File: config.mk
export PLATFORM = asap7
export DESIGN_NAME = phase_unwrapper
export DESIGN_NICKNAME = d
export VERILOG_FILES = /design/src/rtl/phase_unwrapper_pkg.sv /design/src/rtl/pu_accumulator.sv /design/src/rtl/phase_unwrapper.sv
export SDC_FILE = /design/constraint.sdc
export NUM_CORES = 1
export LEC_CHECK = 0
export BUFFER_PORTS_ARGS = -buffer_cell BUFx4_ASAP7_75t_R
export CORE_ASPECT_RATIO = 1.4
export CORE_MARGIN = 1.2
export CORE_UTILIZATION = 30
export CORNER = BC
export CTS_CLUSTER_SIZE = 14
export DETAILED_ROUTE_END_ITERATION = 16
export PLACE_DENSITY_LB_ADDON = 0.15
export SYNTH_ARGS = -nofsm -noshare
export SYNTH_HDL_FRONTEND = slang
export SYNTH_SLANG_ARGS = --single-unit
File: constraint.sdc
# times in ps, capacitances in fF
create_clock -name SYS_aclk -period 415 [get_ports SYS_aclk]
set_input_delay 83 -clock SYS_aclk [delete_from_list [all_inputs] [get_ports SYS_aclk]]
set_output_delay 83 -clock SYS_aclk [all_outputs]
set_load 1 [all_outputs]
File: src/rtl/phase_unwrapper_pkg.sv
`default_nettype none
// ============================================================================
//  Module      : phase_unwrapper_pkg
//  Description : Shared defaults, counter width and accumulator saturation
//                limit helpers for the phase unwrapper.
//  Revision    : 1.0 - initial release
// ============================================================================
package phase_unwrapper_pkg;

    localparam int PU_PHASE_WIDTH_DEFAULT      = 16;
    localparam int PU_AXIS_TDATA_WIDTH_DEFAULT = 32;
    localparam int WRAP_COUNT_WIDTH            = 16;

    // Largest two's complement value representable in 'width' bits (width <= 64).
    function automatic logic [63:0] sat_max(input int width);
        return (64'd1 << (width - 1)) - 64'd1;
    endfunction

    // Most negative two's complement value representable in 'width' bits.
    function automatic logic [63:0] sat_min(input int width);
        return ~sat_max(width);
    endfunction

endpackage : phase_unwrapper_pkg
`default_nettype wire

File: src/rtl/pu_accumulator.sv
`default_nettype none
// ============================================================================
//  Module      : pu_accumulator
//  Description : Second pipeline stage of the phase unwrapper. Holds the
//                unwrapped phase accumulator, reloads it on the first sample
//                after reset/clear and adds the shortest-path delta otherwise.
//                With PHASE_UNWRAPPER_SAT_EN defined the add clamps to the
//                signed rails; otherwise it wraps modulo 2^AXIS_TDATA_WIDTH.
//  Revision    : 1.0 - initial release
// ============================================================================
module pu_accumulator
    import phase_unwrapper_pkg::*;
#(
    parameter int AXIS_TDATA_WIDTH = PU_AXIS_TDATA_WIDTH_DEFAULT
) (
    input  logic                        clk,
    input  logic                        rst_n,
    input  logic                        i_clear,
    input  logic                        i_valid,
    input  logic                        i_first,
    input  logic [AXIS_TDATA_WIDTH-1:0] i_delta,
    output logic [AXIS_TDATA_WIDTH-1:0] o_acc,
    output logic                        o_valid
);

    logic [AXIS_TDATA_WIDTH-1:0] r_acc;
    logic                        r_valid;
    logic [AXIS_TDATA_WIDTH-1:0] w_sum;

`ifdef PHASE_UNWRAPPER_SAT_EN
    localparam logic [AXIS_TDATA_WIDTH-1:0] c_acc_max = AXIS_TDATA_WIDTH'(sat_max(AXIS_TDATA_WIDTH));
    localparam logic [AXIS_TDATA_WIDTH-1:0] c_acc_min = AXIS_TDATA_WIDTH'(sat_min(AXIS_TDATA_WIDTH));

    logic [AXIS_TDATA_WIDTH:0] w_sum_ext;
    assign w_sum_ext = {r_acc[AXIS_TDATA_WIDTH-1], r_acc}
                     + {i_delta[AXIS_TDATA_WIDTH-1], i_delta};

    // Signed overflow shows as disagreeing top two bits; clamp to the rail on the side of the true sign.
    always_comb begin
        w_sum = w_sum_ext[AXIS_TDATA_WIDTH-1:0];
        if (w_sum_ext[AXIS_TDATA_WIDTH] != w_sum_ext[AXIS_TDATA_WIDTH-1]) begin
            w_sum = w_sum_ext[AXIS_TDATA_WIDTH] ? c_acc_min : c_acc_max;
        end
    end
`else
    assign w_sum = r_acc + i_delta;
`endif

    // Accumulator and output valid: clear beats new data, first sample reloads.
    always_ff @(posedge clk or negedge rst_n) begin
        if (!rst_n) begin
            r_acc   <= '0;
            r_valid <= 1'b0;
        end else if (i_clear) begin
            r_acc   <= '0;
            r_valid <= 1'b0;
        end else begin
            r_valid <= i_valid;
            if (i_valid) begin
                r_acc <= i_first ? i_delta : w_sum;
            end
        end
    end

    assign o_acc   = r_acc;
    assign o_valid = r_valid;

endmodule : pu_accumulator
`default_nettype wire

File: src/rtl/phase_unwrapper.sv
`default_nettype none
// ============================================================================
//  Module      : phase_unwrapper
//  Description : Turns the wrapped arctan phase stream into a continuous
//                signed displacement. Stage 1 forms the shortest-path delta
//                against the last accepted sample and flags wrap events;
//                stage 2 (pu_accumulator) integrates it. Wrap events are
//                counted with saturation. Optional macro
//                PHASE_UNWRAPPER_SAT_EN makes the accumulator saturate.
//  Revision    : 1.0 - initial release
// ============================================================================
module phase_unwrapper
    import phase_unwrapper_pkg::*;
#(
    parameter int AXIS_TDATA_WIDTH = PU_AXIS_TDATA_WIDTH_DEFAULT,
    parameter int PHASE_WIDTH      = PU_PHASE_WIDTH_DEFAULT
) (
    input  logic                        SYS_aclk,
    input  logic                        SYS_aresetn,
    input  logic                        PU_clear,
    input  logic [AXIS_TDATA_WIDTH-1:0] S_AXIS_tdata,
    input  logic                        S_AXIS_tvalid,
    output logic [AXIS_TDATA_WIDTH-1:0] M_AXIS_tdata,
    output logic                        M_AXIS_tvalid,
    output logic [WRAP_COUNT_WIDTH-1:0] PU_wrap_count
);

    localparam logic [WRAP_COUNT_WIDTH-1:0] c_count_one = WRAP_COUNT_WIDTH'(1);

    logic [PHASE_WIDTH-1:0]      w_phase;
    logic [PHASE_WIDTH:0]        w_raw;
    logic                        w_wrap;
    logic [PHASE_WIDTH-1:0]      w_delta_src;
    logic [AXIS_TDATA_WIDTH-1:0] w_delta;

    logic                        r_first;
    logic [PHASE_WIDTH-1:0]      r_phase_prev;
    logic                        r_s1_valid;
    logic                        r_s1_first;
    logic                        r_s1_wrap;
    logic [AXIS_TDATA_WIDTH-1:0] r_s1_delta;
    logic [WRAP_COUNT_WIDTH-1:0] r_wrap_count;

    assign w_phase = S_AXIS_tdata[PHASE_WIDTH-1:0];

    // Bits above the phase field carry no information for this stage.
    if (AXIS_TDATA_WIDTH > PHASE_WIDTH) begin : g_unused_hi
        logic w_unused_hi;
        assign w_unused_hi = ^S_AXIS_tdata[AXIS_TDATA_WIDTH-1:PHASE_WIDTH];
    end

    // One extra bit keeps the true difference; a wrap is when it does not fit PHASE_WIDTH bits.
    assign w_raw       = {w_phase[PHASE_WIDTH-1], w_phase}
                       - {r_phase_prev[PHASE_WIDTH-1], r_phase_prev};
    assign w_wrap      = w_raw[PHASE_WIDTH] ^ w_raw[PHASE_WIDTH-1];
    assign w_delta_src = r_first ? w_phase : w_raw[PHASE_WIDTH-1:0];
    assign w_delta     = AXIS_TDATA_WIDTH'($signed(w_delta_src));

    // Stage 1: capture delta and flags, track the last accepted phase.
    always_ff @(posedge SYS_aclk or negedge SYS_aresetn) begin
        if (!SYS_aresetn) begin
            r_first      <= 1'b1;
            r_phase_prev <= '0;
            r_s1_valid   <= 1'b0;
            r_s1_first   <= 1'b0;
            r_s1_wrap    <= 1'b0;
            r_s1_delta   <= '0;
        end else if (PU_clear) begin
            r_first      <= 1'b1;
            r_phase_prev <= '0;
            r_s1_valid   <= 1'b0;
        end else begin
            r_s1_valid <= S_AXIS_tvalid;
            if (S_AXIS_tvalid) begin
                r_first      <= 1'b0;
                r_phase_prev <= w_phase;
                r_s1_first   <= r_first;
                r_s1_wrap    <= w_wrap & ~r_first;
                r_s1_delta   <= w_delta;
            end
        end
    end

    // Wrap counter advances alongside the stage-2 output it belongs to, sticking at all-ones.
    always_ff @(posedge SYS_aclk or negedge SYS_aresetn) begin
        if (!SYS_aresetn) begin
            r_wrap_count <= '0;
        end else if (PU_clear) begin
            r_wrap_count <= '0;
        end else if (r_s1_valid && r_s1_wrap && (r_wrap_count != '1)) begin
            r_wrap_count <= r_wrap_count + c_count_one;
        end
    end

    pu_accumulator #(
        .AXIS_TDATA_WIDTH (AXIS_TDATA_WIDTH)
    ) u_accumulator (
        .clk     (SYS_aclk),
        .rst_n   (SYS_aresetn),
        .i_clear (PU_clear),
        .i_valid (r_s1_valid),
        .i_first (r_s1_first),
        .i_delta (r_s1_delta),
        .o_acc   (M_AXIS_tdata),
        .o_valid (M_AXIS_tvalid)
    );

    assign PU_wrap_count = r_wrap_count;

endmodule : phase_unwrapper
`default_nettype wire

* After elaboration in Yosys (flattened, before gate mapping)
Index checks and enable logic that the tools add are counted.
** Storage, ports and cells
- Register bits :: 85
** Cells by class
- Bitwise gates (word level) :: 4
- Multiplexer cells :: 12
- Reductions and logical operators :: 6
- $add $sub $neg :: 3
- Equal/unequal tests :: 1
** Operators by type and width (count)
- $mux 32 :: 3
- $mux 16 :: 5
- $add 32x32->32 :: 1
- $sub 16x16->17 :: 1
- $add 16x1->16 const B :: 1
- $ne 16x16->1 const B :: 1
- $reduce_bool 2->1 :: 3
- $mux 1 :: 4
- $logic_and 1x1->1 :: 2
- $not 1->1 :: 2
- $reduce_and 2->1 :: 1
- $and 1x1->1 :: 1
- $xor 1x1->1 :: 1

* Logic depth before layout (Yosys ltp)
Gate-level depths: netlist of the first run.
- Depth after elaboration :: 4
- Gate-level depth with buffers :: 14
- Gate-level depth less buffers :: 13

* By module
A second synthesis of the first run with hierarchy kept.
** Second synthesis, totals
- Cells, all modules :: 985
- Area, all modules :: 121.597 um2
** By module, submodules not included
- pu_accumulator :: seq. area each 12.510 um2, area an instance 71.938 um2, times used 1, cells each 630
- phase_unwrapper :: seq. area each 19.712 um2, area an instance 49.659 um2, times used 1, cells each 355

* Worst setup path after synthesis of the first run
OpenSTA, ideal clock, no wires.
- Path type :: in2reg
- Start point :: in S_AXIS_tdata[2]
- End point :: reg, netlist name r_s1_delta[15]
- Library setup time :: 14.7 ps
- Path slack :: 29.8 ps
- Stages on the path :: 14
- Arrival :: 370.5 ps
- Buffers on the path :: 1
- Path through :: BUFx2 > AO22x1 > OA31x2 > AO211x2 > AND4x1 > OR3x1 > AND3x1 > MAJx2 > MAJx2 > FAx1 > AND2x2 > AO21x1 > NAND2x1 > OA21x2
** On the way
- Longest elaborated chain between the ends :: 2
** RTL lines
- start, declared :: line phase_unwrapper.sv:21 : input logic [AXIS_TDATA_WIDTH-1:0] S_AXIS_tdata,
- $sub 16x16->17 :: line phase_unwrapper.sv:54 : - {r_phase_prev[PHASE_WIDTH-1], r_phase_prev};
- $mux 16 :: line phase_unwrapper.sv:56 : assign w_delta_src = r_first ? w_phase : w_raw[PHASE_WIDTH-1:0];
No other way between the ends.
A chain may end at the register's enable or synchronous reset.

* Worst setup path in the final report of the first run
- Start point :: reg r_phase_prev[7]
- End point :: reg, netlist name r_s1_delta[15]
** On the way
- Longest elaborated chain between the ends :: 2
** RTL lines
- start, declared :: line phase_unwrapper.sv:37 : logic [PHASE_WIDTH-1:0] r_phase_prev;
- start signal, assigned :: line phase_unwrapper.sv:76 : r_phase_prev <= w_phase;
- $sub 16x16->17 :: line phase_unwrapper.sv:54
- $mux 16 :: line phase_unwrapper.sv:56
No other way between the ends.

==> impl_metrics.ini, run 1 <==
[run_status]
status = finished clean

[clock_network]
path_clk_slew_ps = 14
cts_tree = done
post-cts-setup-buffer-count = 0
cts_buffers = 9
cts_hold_buf = 0
clock_sinks = 85
htree_levels = 3
post_cts_resized = 0
clk_latency_ps = 44
root_buffer = BUFx8
clockBufferDepth = 2

[grt]
grt_overflow = 0
grt_pass1_wl_um = 4640
grt_max_degree = 72
track_usage_pct = 7.09
grt_pass1_vias = 8503

[worst_setup_path]
crit_path_frequent_cell = MAJx2
start_kind = flip-flop
cp_top_family = simple AND/OR/NAND/NOR gates
max_stage_delay_ps = 64
critical_path.cell_chain = AND2x2 -> MAJx2 -> OR3x1 -> AO32x1 -> OR3x1 -> AND3x1 -> MAJx2 -> MAJx2 -> FAx1 -> AND2x2 -> AO21x1 -> NAND2x1 -> OA21x2
critPathKind = flip-flop to flip-flop
crit_slowest_cell = DFFASRHQNx1
cp_data_required_time_ps = 446
end_kind = flip-flop
arrival_ps = 395
path_buf_inv = 0
cp_max_fo = 8

[sta]
timing.final.crit_share_pct = 87.6
clock.fmax_ghz = 2.75
period_needed_ps = 363
slew_viol_final = 0
setup_viol = 0
worst_slew_pin_slew_ps = 210
slew_headroom_pct = 34.4
fin_skew_ps = 3.17
rsz0062_at_grt = false
timing_hold_violations_final = 0
holdWs_ps = 43.3
setup_tns_ps = 0

[synth]
synth_common_cells = 93 x INVx1, 85 x DFFASRHQNx1, 84 x BUFx2
synth_area_leaders = DFFASRHQNx1 26%, NAND2x1 5.2%, BUFx2 5.0%
ys_seq_area_share_pct = 26.5
syn_area_um2 = 122
synth_cell_types = 40
ys.flop_type = DFFASRHQNx1
post-synth-top-area-cell = DFFASRHQNx1
async_flop_share_pct = 100
post-synth-top-count-cell = INVx1
avgSynthCellArea_um2 = 0.124
synth_top_area_share_pct = 26.5
synth_cells = 983
synth_seq_cells = 85
ys.warnings.count = 1

[floorplanning]
ios = 85
die_w_um = 19.4
dieArea_um2 = 509
core_um2 = 398
start_util_pct = 30.5
chipHeight_um = 26.2
placementRows = 87

[power_and_ir_drop]
powerDensity_nw_per_um2 = 9120
total_power_mw = 1.22
irDropWorstVdd_mv = 2.42
p_leak_nw = 75.0

[drt]
wl_m4_um = 131
drt_first_pass_iters = 3
ant_nets = 0
routed_via_density = 7.44
wl_per_cell_um = 2.44
drtIter0Drc = 208
routed_wl_um = 3040
wl_m2_um = 1220
num_vias = 9274
wl_m3_um = 1640
drt_drc_violations_left = 0

[final_layout]
diodes = 0
drive_gt1_share_pct = 33.5
nets = 1108
area_growth_pct = 10.1
nFillCells = 1964
fin_area_um2 = 134

[placement]
gp_congestion = 0.534
placed_cell_area_um2 = 132
dp_hpwl_um = 2150
port_buffers = 68

[hold_path]
holdCritPathClass = flip-flop to flip-flop

[flow_run]
cap_violations = 0
through the flow:
| stage | utilization, % | setup WS (ps) | cells |
|---|---|---|---|
| after floorplan | - | 29.8 | 1067 |
| after global routing | 33.6 | 39.2 | 1247 |
| after detailed placement | 33.1 | 14.9 | 1232 |
| after CTS | 33.6 | 49.9 | 1247 |
| after global placement | 33.1 | 18.2 | 1232 |
| final | 33.6 | 51.5 | 1247 |
flip-flops by register name (all words and copies together) (netlist names), 16 cells and up:
register             flops
PU_wrap_count           16
u_accumulator.o_acc     32
r_phase_prev            16
r_s1_delta              16
layout make-up:
| cell class | instances | area [um2] | area share, % |
|---|---|---|---|
| Multi-Input combinational cell | 717 | 78.7 | 58.8 |
| Inverter | 93 | 4.07 | 3.04 |
| Tie cell | 85 | 3.72 | 2.78 |
| Clock buffer | 12 | 1.90 | 1.42 |
| Sequential cell | 85 | 32.2 | 24.1 |
| Clock inverter | 3 | 0.248 | 0.185 |
| Timing Repair Buffer | 78 | 7.99 | 5.97 |
| Tap cell | 174 | 5.07 | 3.79 |
where the power goes:
part	leakage, nW	switching, mW	internal [mW]
registers	9.25	0.0836	0.262
logic	63.9	0.320	0.316
clock network	1.79	0.121	0.119
cell families after synthesis:
kind of cell	count (synthesis)	synth area share, %
DFF	85	26.5
buffers and inverters	180	8.74
adders and majority gates	23	2.66
and+or+nand+nor	359	27.2
AOI/OAI and AO/OA	297	29.8
xor gates and xnor gates	38	5.01
other	1	0.0360
cell usage in the layout (no fill, tap or decap), types with 5 or more instances in the layout:
cell | synthesis | layout
AOI21x1 | 21 | 21
BUFx3 | 0 | 7
AOI211x1 | 12 | 12
AO31x2 | 5 | 5
AND2x2 | 40 | 40
AO22x1 | 13 | 13
AND5x1 | 8 | 8
OR5x1 | 20 | 20
AO221x1 | 6 | 6
XNOR2x2 | 19 | 19
DFFASRHQNx1 | 85 | 85
OR3x1 | 50 | 50
OA211x2 | 39 | 39
OR2x2 | 34 | 34
OA22x2 | 13 | 13
MAJx2 | 20 | 20
XOR2x2 | 19 | 19
OA31x2 | 12 | 12
AOI22x1 | 11 | 11
INVx1 | 93 | 93
AND3x1 | 50 | 50
AO21x1 | 65 | 65
OA21x2 | 57 | 57
NOR2x1 | 36 | 36
AND4x1 | 25 | 25
AO32x1 | 9 | 9
NAND2x1 | 72 | 72
TIEHIx1 | 1 | 85
OR4x1 | 21 | 21
OAI21x1 | 23 | 23
BUFx8 | 0 | 10
BUFx4 | 0 | 68
worst paths after layout:
kind | from | end | slack [ps] | cells past startpoint
worst max-delay path | r_phase_prev[7]$_DFFE_PN0P_ | r_s1_delta[15]$_DFFE_PN0P_ | 52 | 13
worst min-delay path | PU_wrap_count[15]$_DFFE_PN0P_ | PU_wrap_count[15]$_DFFE_PN0P_ | 43 | 1
worst max register to register | r_phase_prev[7]$_DFFE_PN0P_ | r_s1_delta[15]$_DFFE_PN0P_ | 52 | 13
worst min register to register | PU_wrap_count[15]$_DFFE_PN0P_ | PU_wrap_count[15]$_DFFE_PN0P_ | 43 | 1
max in group asynchronous | SYS_aresetn | r_first$_DFFE_PN1P_ | 276 | 1
min in group asynchronous | SYS_aresetn | u_accumulator.o_acc[24]$_DFFE_PN0P_ | 52 | 1
per-layer routing:
metal,up-vias,part of all wire [%],global-route usage [%]
M6,0,0,0
M2,5345,40,15.4
M3,284,54,15.8
M4,45,4.3,1.24
M7,-,0,0
M1,3600,-,-
M5,0,1.6,1.67
worst register-to-register path, stage delays in order, from the launching register on:
cell and delay, ps:
DFFASRHQNx1 64, AND2x2 32, MAJx2 22, OR3x1 19
AO32x1 30, OR3x1 23, AND3x1 15, MAJx2 21
MAJx2 22, FAx1 40, AND2x2 22, AO21x1 17
NAND2x1 8, OA21x2 18
(Power assumes the default switching activity.)
==> inputs of run 2 (changes only) <==
CORE_MARGIN = default   (was 1.2)
RECOVER_POWER = 50   (was default)
==> run 2 against run 1 <==
Sequential power is essentially flat. Final cell count shrank 0.16%. Fmax shrank 0.62%. Critical path type unchanged. Critical endpoint unchanged.
==> impl_metrics.ini, run 2 (synthesis gave the netlist of run 1 again) <==
[run_status]
status = finished clean

[drt]
ant_nets = 0
routed_via_density = 7.57
wl_m3_um = 1630
routed_wl_um = 3020
drt_drc_violations_left = 0
drt_first_pass_iters = 4
wl_m4_um = 131
wl_m2_um = 1210
drtIter0Drc = 272
num_vias = 9419
wl_per_cell_um = 2.43

[grt]
grt_max_degree = 72
track_usage_pct = 7.46
grt_pass1_vias = 8614
grt_overflow = 0
grt_pass1_wl_um = 4650

[final_layout]
final_cell_mix = 93 x INVx1, 85 x DFFASRHQNx1, 85 x TIEHIx1
nFillCells = 1988
area_growth_pct = 9.87
diodes = 0
drive_gt1_share_pct = 33.3
largest_register_ffs = 32
final_common_cell = INVx1
nets = 1109
finalCoreUtilization_pct = 33.5

[placement]
dp_hpwl_um = 2150
post-place-ws_ps = 14.7
gp_congestion = 0.543
port_buffers = 68

[worst_setup_path]
arrival_ps = 396
start_kind = flip-flop
cp_max_fo = 8
end_kind = flip-flop
critPathKind = flip-flop to flip-flop
cp_data_required_time_ps = 445

[clock_network]
cts_hold_buf = 0
post-cts-setup-buffer-count = 0
cts_buffers = 9
clockBufferDepth = 2
cts_tree = done
root_buffer = BUFx8
post_cts_resized = 0
htree_levels = 3
clk_latency_ps = 43
path_clk_slew_ps = 13
clock_sinks = 85

[floorplanning]
dieArea_um2 = 491
ios = 85
placementRows = 87
core_um2 = 398
start_util_pct = 30.5
chipHeight_um = 25.8
die_w_um = 19.0

[power_and_ir_drop]
irDropWorstVdd_mv = 2.04
powerDensity_nw_per_um2 = 9110
p_leak_nw = 74.6

[flow_run]
cap_violations = 0

[sta]
worst_slew_pin_slew_ps = 269
slew_headroom_pct = 15.9
slew_viol_final = 0
period_needed_ps = 366
rsz0062_at_grt = false
clock.fmax_ghz = 2.73
timing_hold_violations_final = 0
setup_tns_ps = 0
timing.final.crit_share_pct = 88.1
layout_setup_ws_ps = 49.3
setup_viol = 0
fin_skew_ps = 2.61

[hold_path]
holdCritPathClass = flip-flop to flip-flop
[run 2: stage by stage]
step	hold WS [ps]	cell area [um2]	power (mW)	instances
2_1_floorplan	40.3	125	0.898	1067
3_3_place_gp	42.3	132	0.987	1233
3_5_place_dp	42.0	132	0.988	1233
4_1_cts	42.4	134	1.23	1245
5_1_grt	44.1	134	1.27	1245
6_report	42.2	134	1.22	1245
[run 2: power by group]
part	internal, mW	switching (mW)	leakage, nW
registers	0.262	0.0858	9.25
clock network	0.122	0.115	1.76
logic	0.316	0.318	63.6
total	0.699	0.518	74.6
[run 2: worst paths after layout]
check | start | to | slack [ps] | cells after the start
setup / recovery | r_phase_prev[7]$_DFFE_PN0P_ | r_s1_delta[15]$_DFFE_PN0P_ | 49 | 13
hold / removal | PU_wrap_count[15]$_DFFE_PN0P_ | PU_wrap_count[15]$_DFFE_PN0P_ | 42 | 1
setup reg to reg | r_phase_prev[7]$_DFFE_PN0P_ | r_s1_delta[15]$_DFFE_PN0P_ | 49 | 13
hold reg to reg | PU_wrap_count[15]$_DFFE_PN0P_ | PU_wrap_count[15]$_DFFE_PN0P_ | 42 | 1
max in group asynchronous | SYS_aresetn | r_phase_prev[0]$_DFFE_PN0P_ | 219 | 2
min in group asynchronous | SYS_aresetn | u_accumulator.o_valid$_DFF_PN0_ | 86 | 1
[run 2: layout make-up]
type                       count  area [um2]  area share, %
multi-input combinational    717        78.7           58.9
sequential                    85        32.2           24.1
timing repair buffer          79        7.79           5.83
tap                          174        5.07           3.80
inverter                      93        4.07           3.04
tie                           85        3.72           2.78
clock buffer                  11        1.92           1.44
clock inverter                 1       0.102         0.0764
[run 2: routing by layer]
metal  vias to the layer above  track usage (%)  share of wire (%)
M2                        5477             16.5                 40
M7                           -                0                  0
M3                         288             16.4                 54
M6                           0                0                  0
M5                           0             1.61                1.8
M4                          55             1.44                4.3
M1                        3599                -                  -
[run 2: critical path, stage by stage, from the launching register on]
cell	delay [ps]
DFFASRHQNx1	63
AND2x2	31
MAJx2	22
OR3x1	19
AO32x1	30
OR3x1	23
AND3x1	15
MAJx2	21
MAJx2	22
FAx1	40
AND2x2	22
AO21x1	17
NAND2x1	8
OA21x2	18
==> inputs of run 3 (changes only) <==
PLACE_DENSITY = 0.49   (was default)
PLACE_DENSITY_LB_ADDON = default   (was 0.15)
==> run 3 against run 2 <==
Flip-flop and latch count did not move. Power rose by 2.5%. Final cell count rose by 0.16%. Highest routed layer unchanged.
==> impl_metrics.ini, run 3 (synthesis gave the netlist of run 1 again) <==
[grt]
grt_max_degree = 72
grt-busiest-layer = M3
m3_usage_pct = 16.3
use_m4_pct = 1.37
grt_overflow = 0
track_usage_pct = 7.28
grt_pass1_vias = 8530
grt_pass1_wl_um = 4550
grt_use_m2_pct = 15.8

[power_and_ir_drop]
clkPwrFrac_pct = 21.5
pwr-share-comb_pct = 50.7
powerDensity_nw_per_um2 = 9310
p_sw_mw = 0.536
p_leak_nw = 74.9
irDropWorstVdd_mv = 2.31
pwr-share-seq_pct = 27.8
swShare_pct = 43.0
p_int_mw = 0.712

[drt]
routed_wl_um = 2970
drt_drc_violations_left = 0
drt_first_pass_iters = 4
num_vias = 9403
wl_per_cell_um = 2.38
drtIter0Drc = 212
ant_nets = 0
routed_via_density = 7.54

[flow_run]
cap_violations = 0

[clock_network]
clock_sinks = 85
clk_latency_ps = 44
root_buffer = BUFx8
clockBufferDepth = 2
path_clk_slew_ps = 15
post-cts-setup-buffer-count = 0
cts_tree = done
post_cts_resized = 0
htree_levels = 3
cts_buffers = 9
cts_hold_buf = 0

[final_layout]
final_cell_mix = 93 x INVx1, 85 x DFFASRHQNx1, 85 x TIEHIx1
area_growth_pct = 10.3
final_common_cell = INVx1
largest_register_ffs = 32
diodes = 0
drive_gt1_share_pct = 33.5
finalCoreUtilization_pct = 33.7
nets = 1107

[sta]
clock.fmax_ghz = 2.76
worst_slew_pin_slew_ps = 299
slew_headroom_pct = 6.62
timing_hold_violations_final = 0
rsz0062_at_grt = false
setup_viol = 0
setup_tns_ps = 0
slew_viol_final = 0
period_needed_ps = 362
fin_skew_ps = 2.51
timing.final.crit_share_pct = 87.3

[worst_setup_path]
crit_path_frequent_cell = MAJx2
path_buf_inv = 0
max_stage_delay_ps = 64
critPathKind = flip-flop to flip-flop
cp_top_family = simple AND/OR/NAND/NOR gates
cp_max_fo = 8
cp_data_required_time_ps = 447
r2r_slack_ps = 53
arrival_ps = 394
end_kind = flip-flop
crit_slowest_cell = DFFASRHQNx1
critical_path.cell_chain = AND2x2 -> MAJx2 -> OR3x1 -> AO32x1 -> OR3x1 -> AND3x1 -> MAJx2 -> MAJx2 -> FAx1 -> AND2x2 -> AO21x1 -> NAND2x1 -> OA21x2
start_kind = flip-flop

[floorplanning]
start_util_pct = 30.5
chipHeight_um = 25.8
dieArea_um2 = 491
core_um2 = 398
die_w_um = 19.0
placementRows = 87
ios = 85

[placement]
gp_congestion = 0.548
dp_hpwl_um = 2100
port_buffers = 68

[hold_path]
holdCritPathClass = flip-flop to flip-flop

[run_status]
status = finished clean
[run 3: power by group through the flow]
| stage | logic, mW | clock network, mW | registers, mW |
|---|---|---|---|
| finish | 0.633 | 0.268 | 0.347 |
| global route | 0.663 | 0.283 | 0.352 |
| CTS | 0.635 | 0.276 | 0.347 |
| detailed placement | 0.634 | 0 | 0.352 |
| global placement | 0.632 | 0 | 0.352 |
| floorplan | 0.603 | 0 | 0.295 |
[run 3: layout make-up]
| type | count | area (um2) |
|---|---|---|
| clock buffer | 11 | 1.98 |
| multi-input combinational | 717 | 78.7 |
| tie | 85 | 3.72 |
| tap | 174 | 5.07 |
| inverter | 93 | 4.07 |
| clock inverter | 5 | 0.700 |
| fill | 1980 | 264 |
| sequential | 85 | 32.2 |
| timing repair buffer | 77 | 7.67 |
[run 3: final timing paths]
path,startpoint,end,cells after the start
setup / recovery,r_phase_prev[7]$_DFFE_PN0P_,r_s1_delta[15]$_DFFE_PN0P_,13
hold reg to reg,PU_wrap_count[15]$_DFFE_PN0P_,PU_wrap_count[15]$_DFFE_PN0P_,1
max in group asynchronous,SYS_aresetn,r_first$_DFFE_PN1P_,1
setup reg to reg,r_phase_prev[7]$_DFFE_PN0P_,r_s1_delta[15]$_DFFE_PN0P_,13
hold / removal,PU_wrap_count[15]$_DFFE_PN0P_,PU_wrap_count[15]$_DFFE_PN0P_,1
min in group asynchronous,SYS_aresetn,u_accumulator.o_valid$_DFF_PN0_,1
[run 3: through the flow]
| step | hold WS, ps | instance area, um2 | std cells | worst slack (ps) | total power, mW |
|---|---|---|---|---|---|
| finish | 42.9 | 134 | 1247 | 52.8 | 1.25 |
| global route | 44.2 | 134 | 1247 | 38.6 | 1.30 |
| CTS | 43.4 | 134 | 1247 | 52.2 | 1.26 |
| detailed placement | 43.2 | 132 | 1231 | 17.2 | 0.986 |
| global placement | 42.4 | 132 | 1231 | 18.2 | 0.983 |
| floorplan | 40.3 | 125 | 1067 | 29.8 | 0.898 |
[run 3: layer usage]
| layer | share of wire (%) | wire length (um) |
|---|---|---|
| M7 | 0 | 0 |
| M6 | 0 | 0 |
| M5 | 1.6 | 47 |
| M4 | 5.3 | 156 |
| M3 | 55 | 1620 |
| M2 | 38 | 1140 |
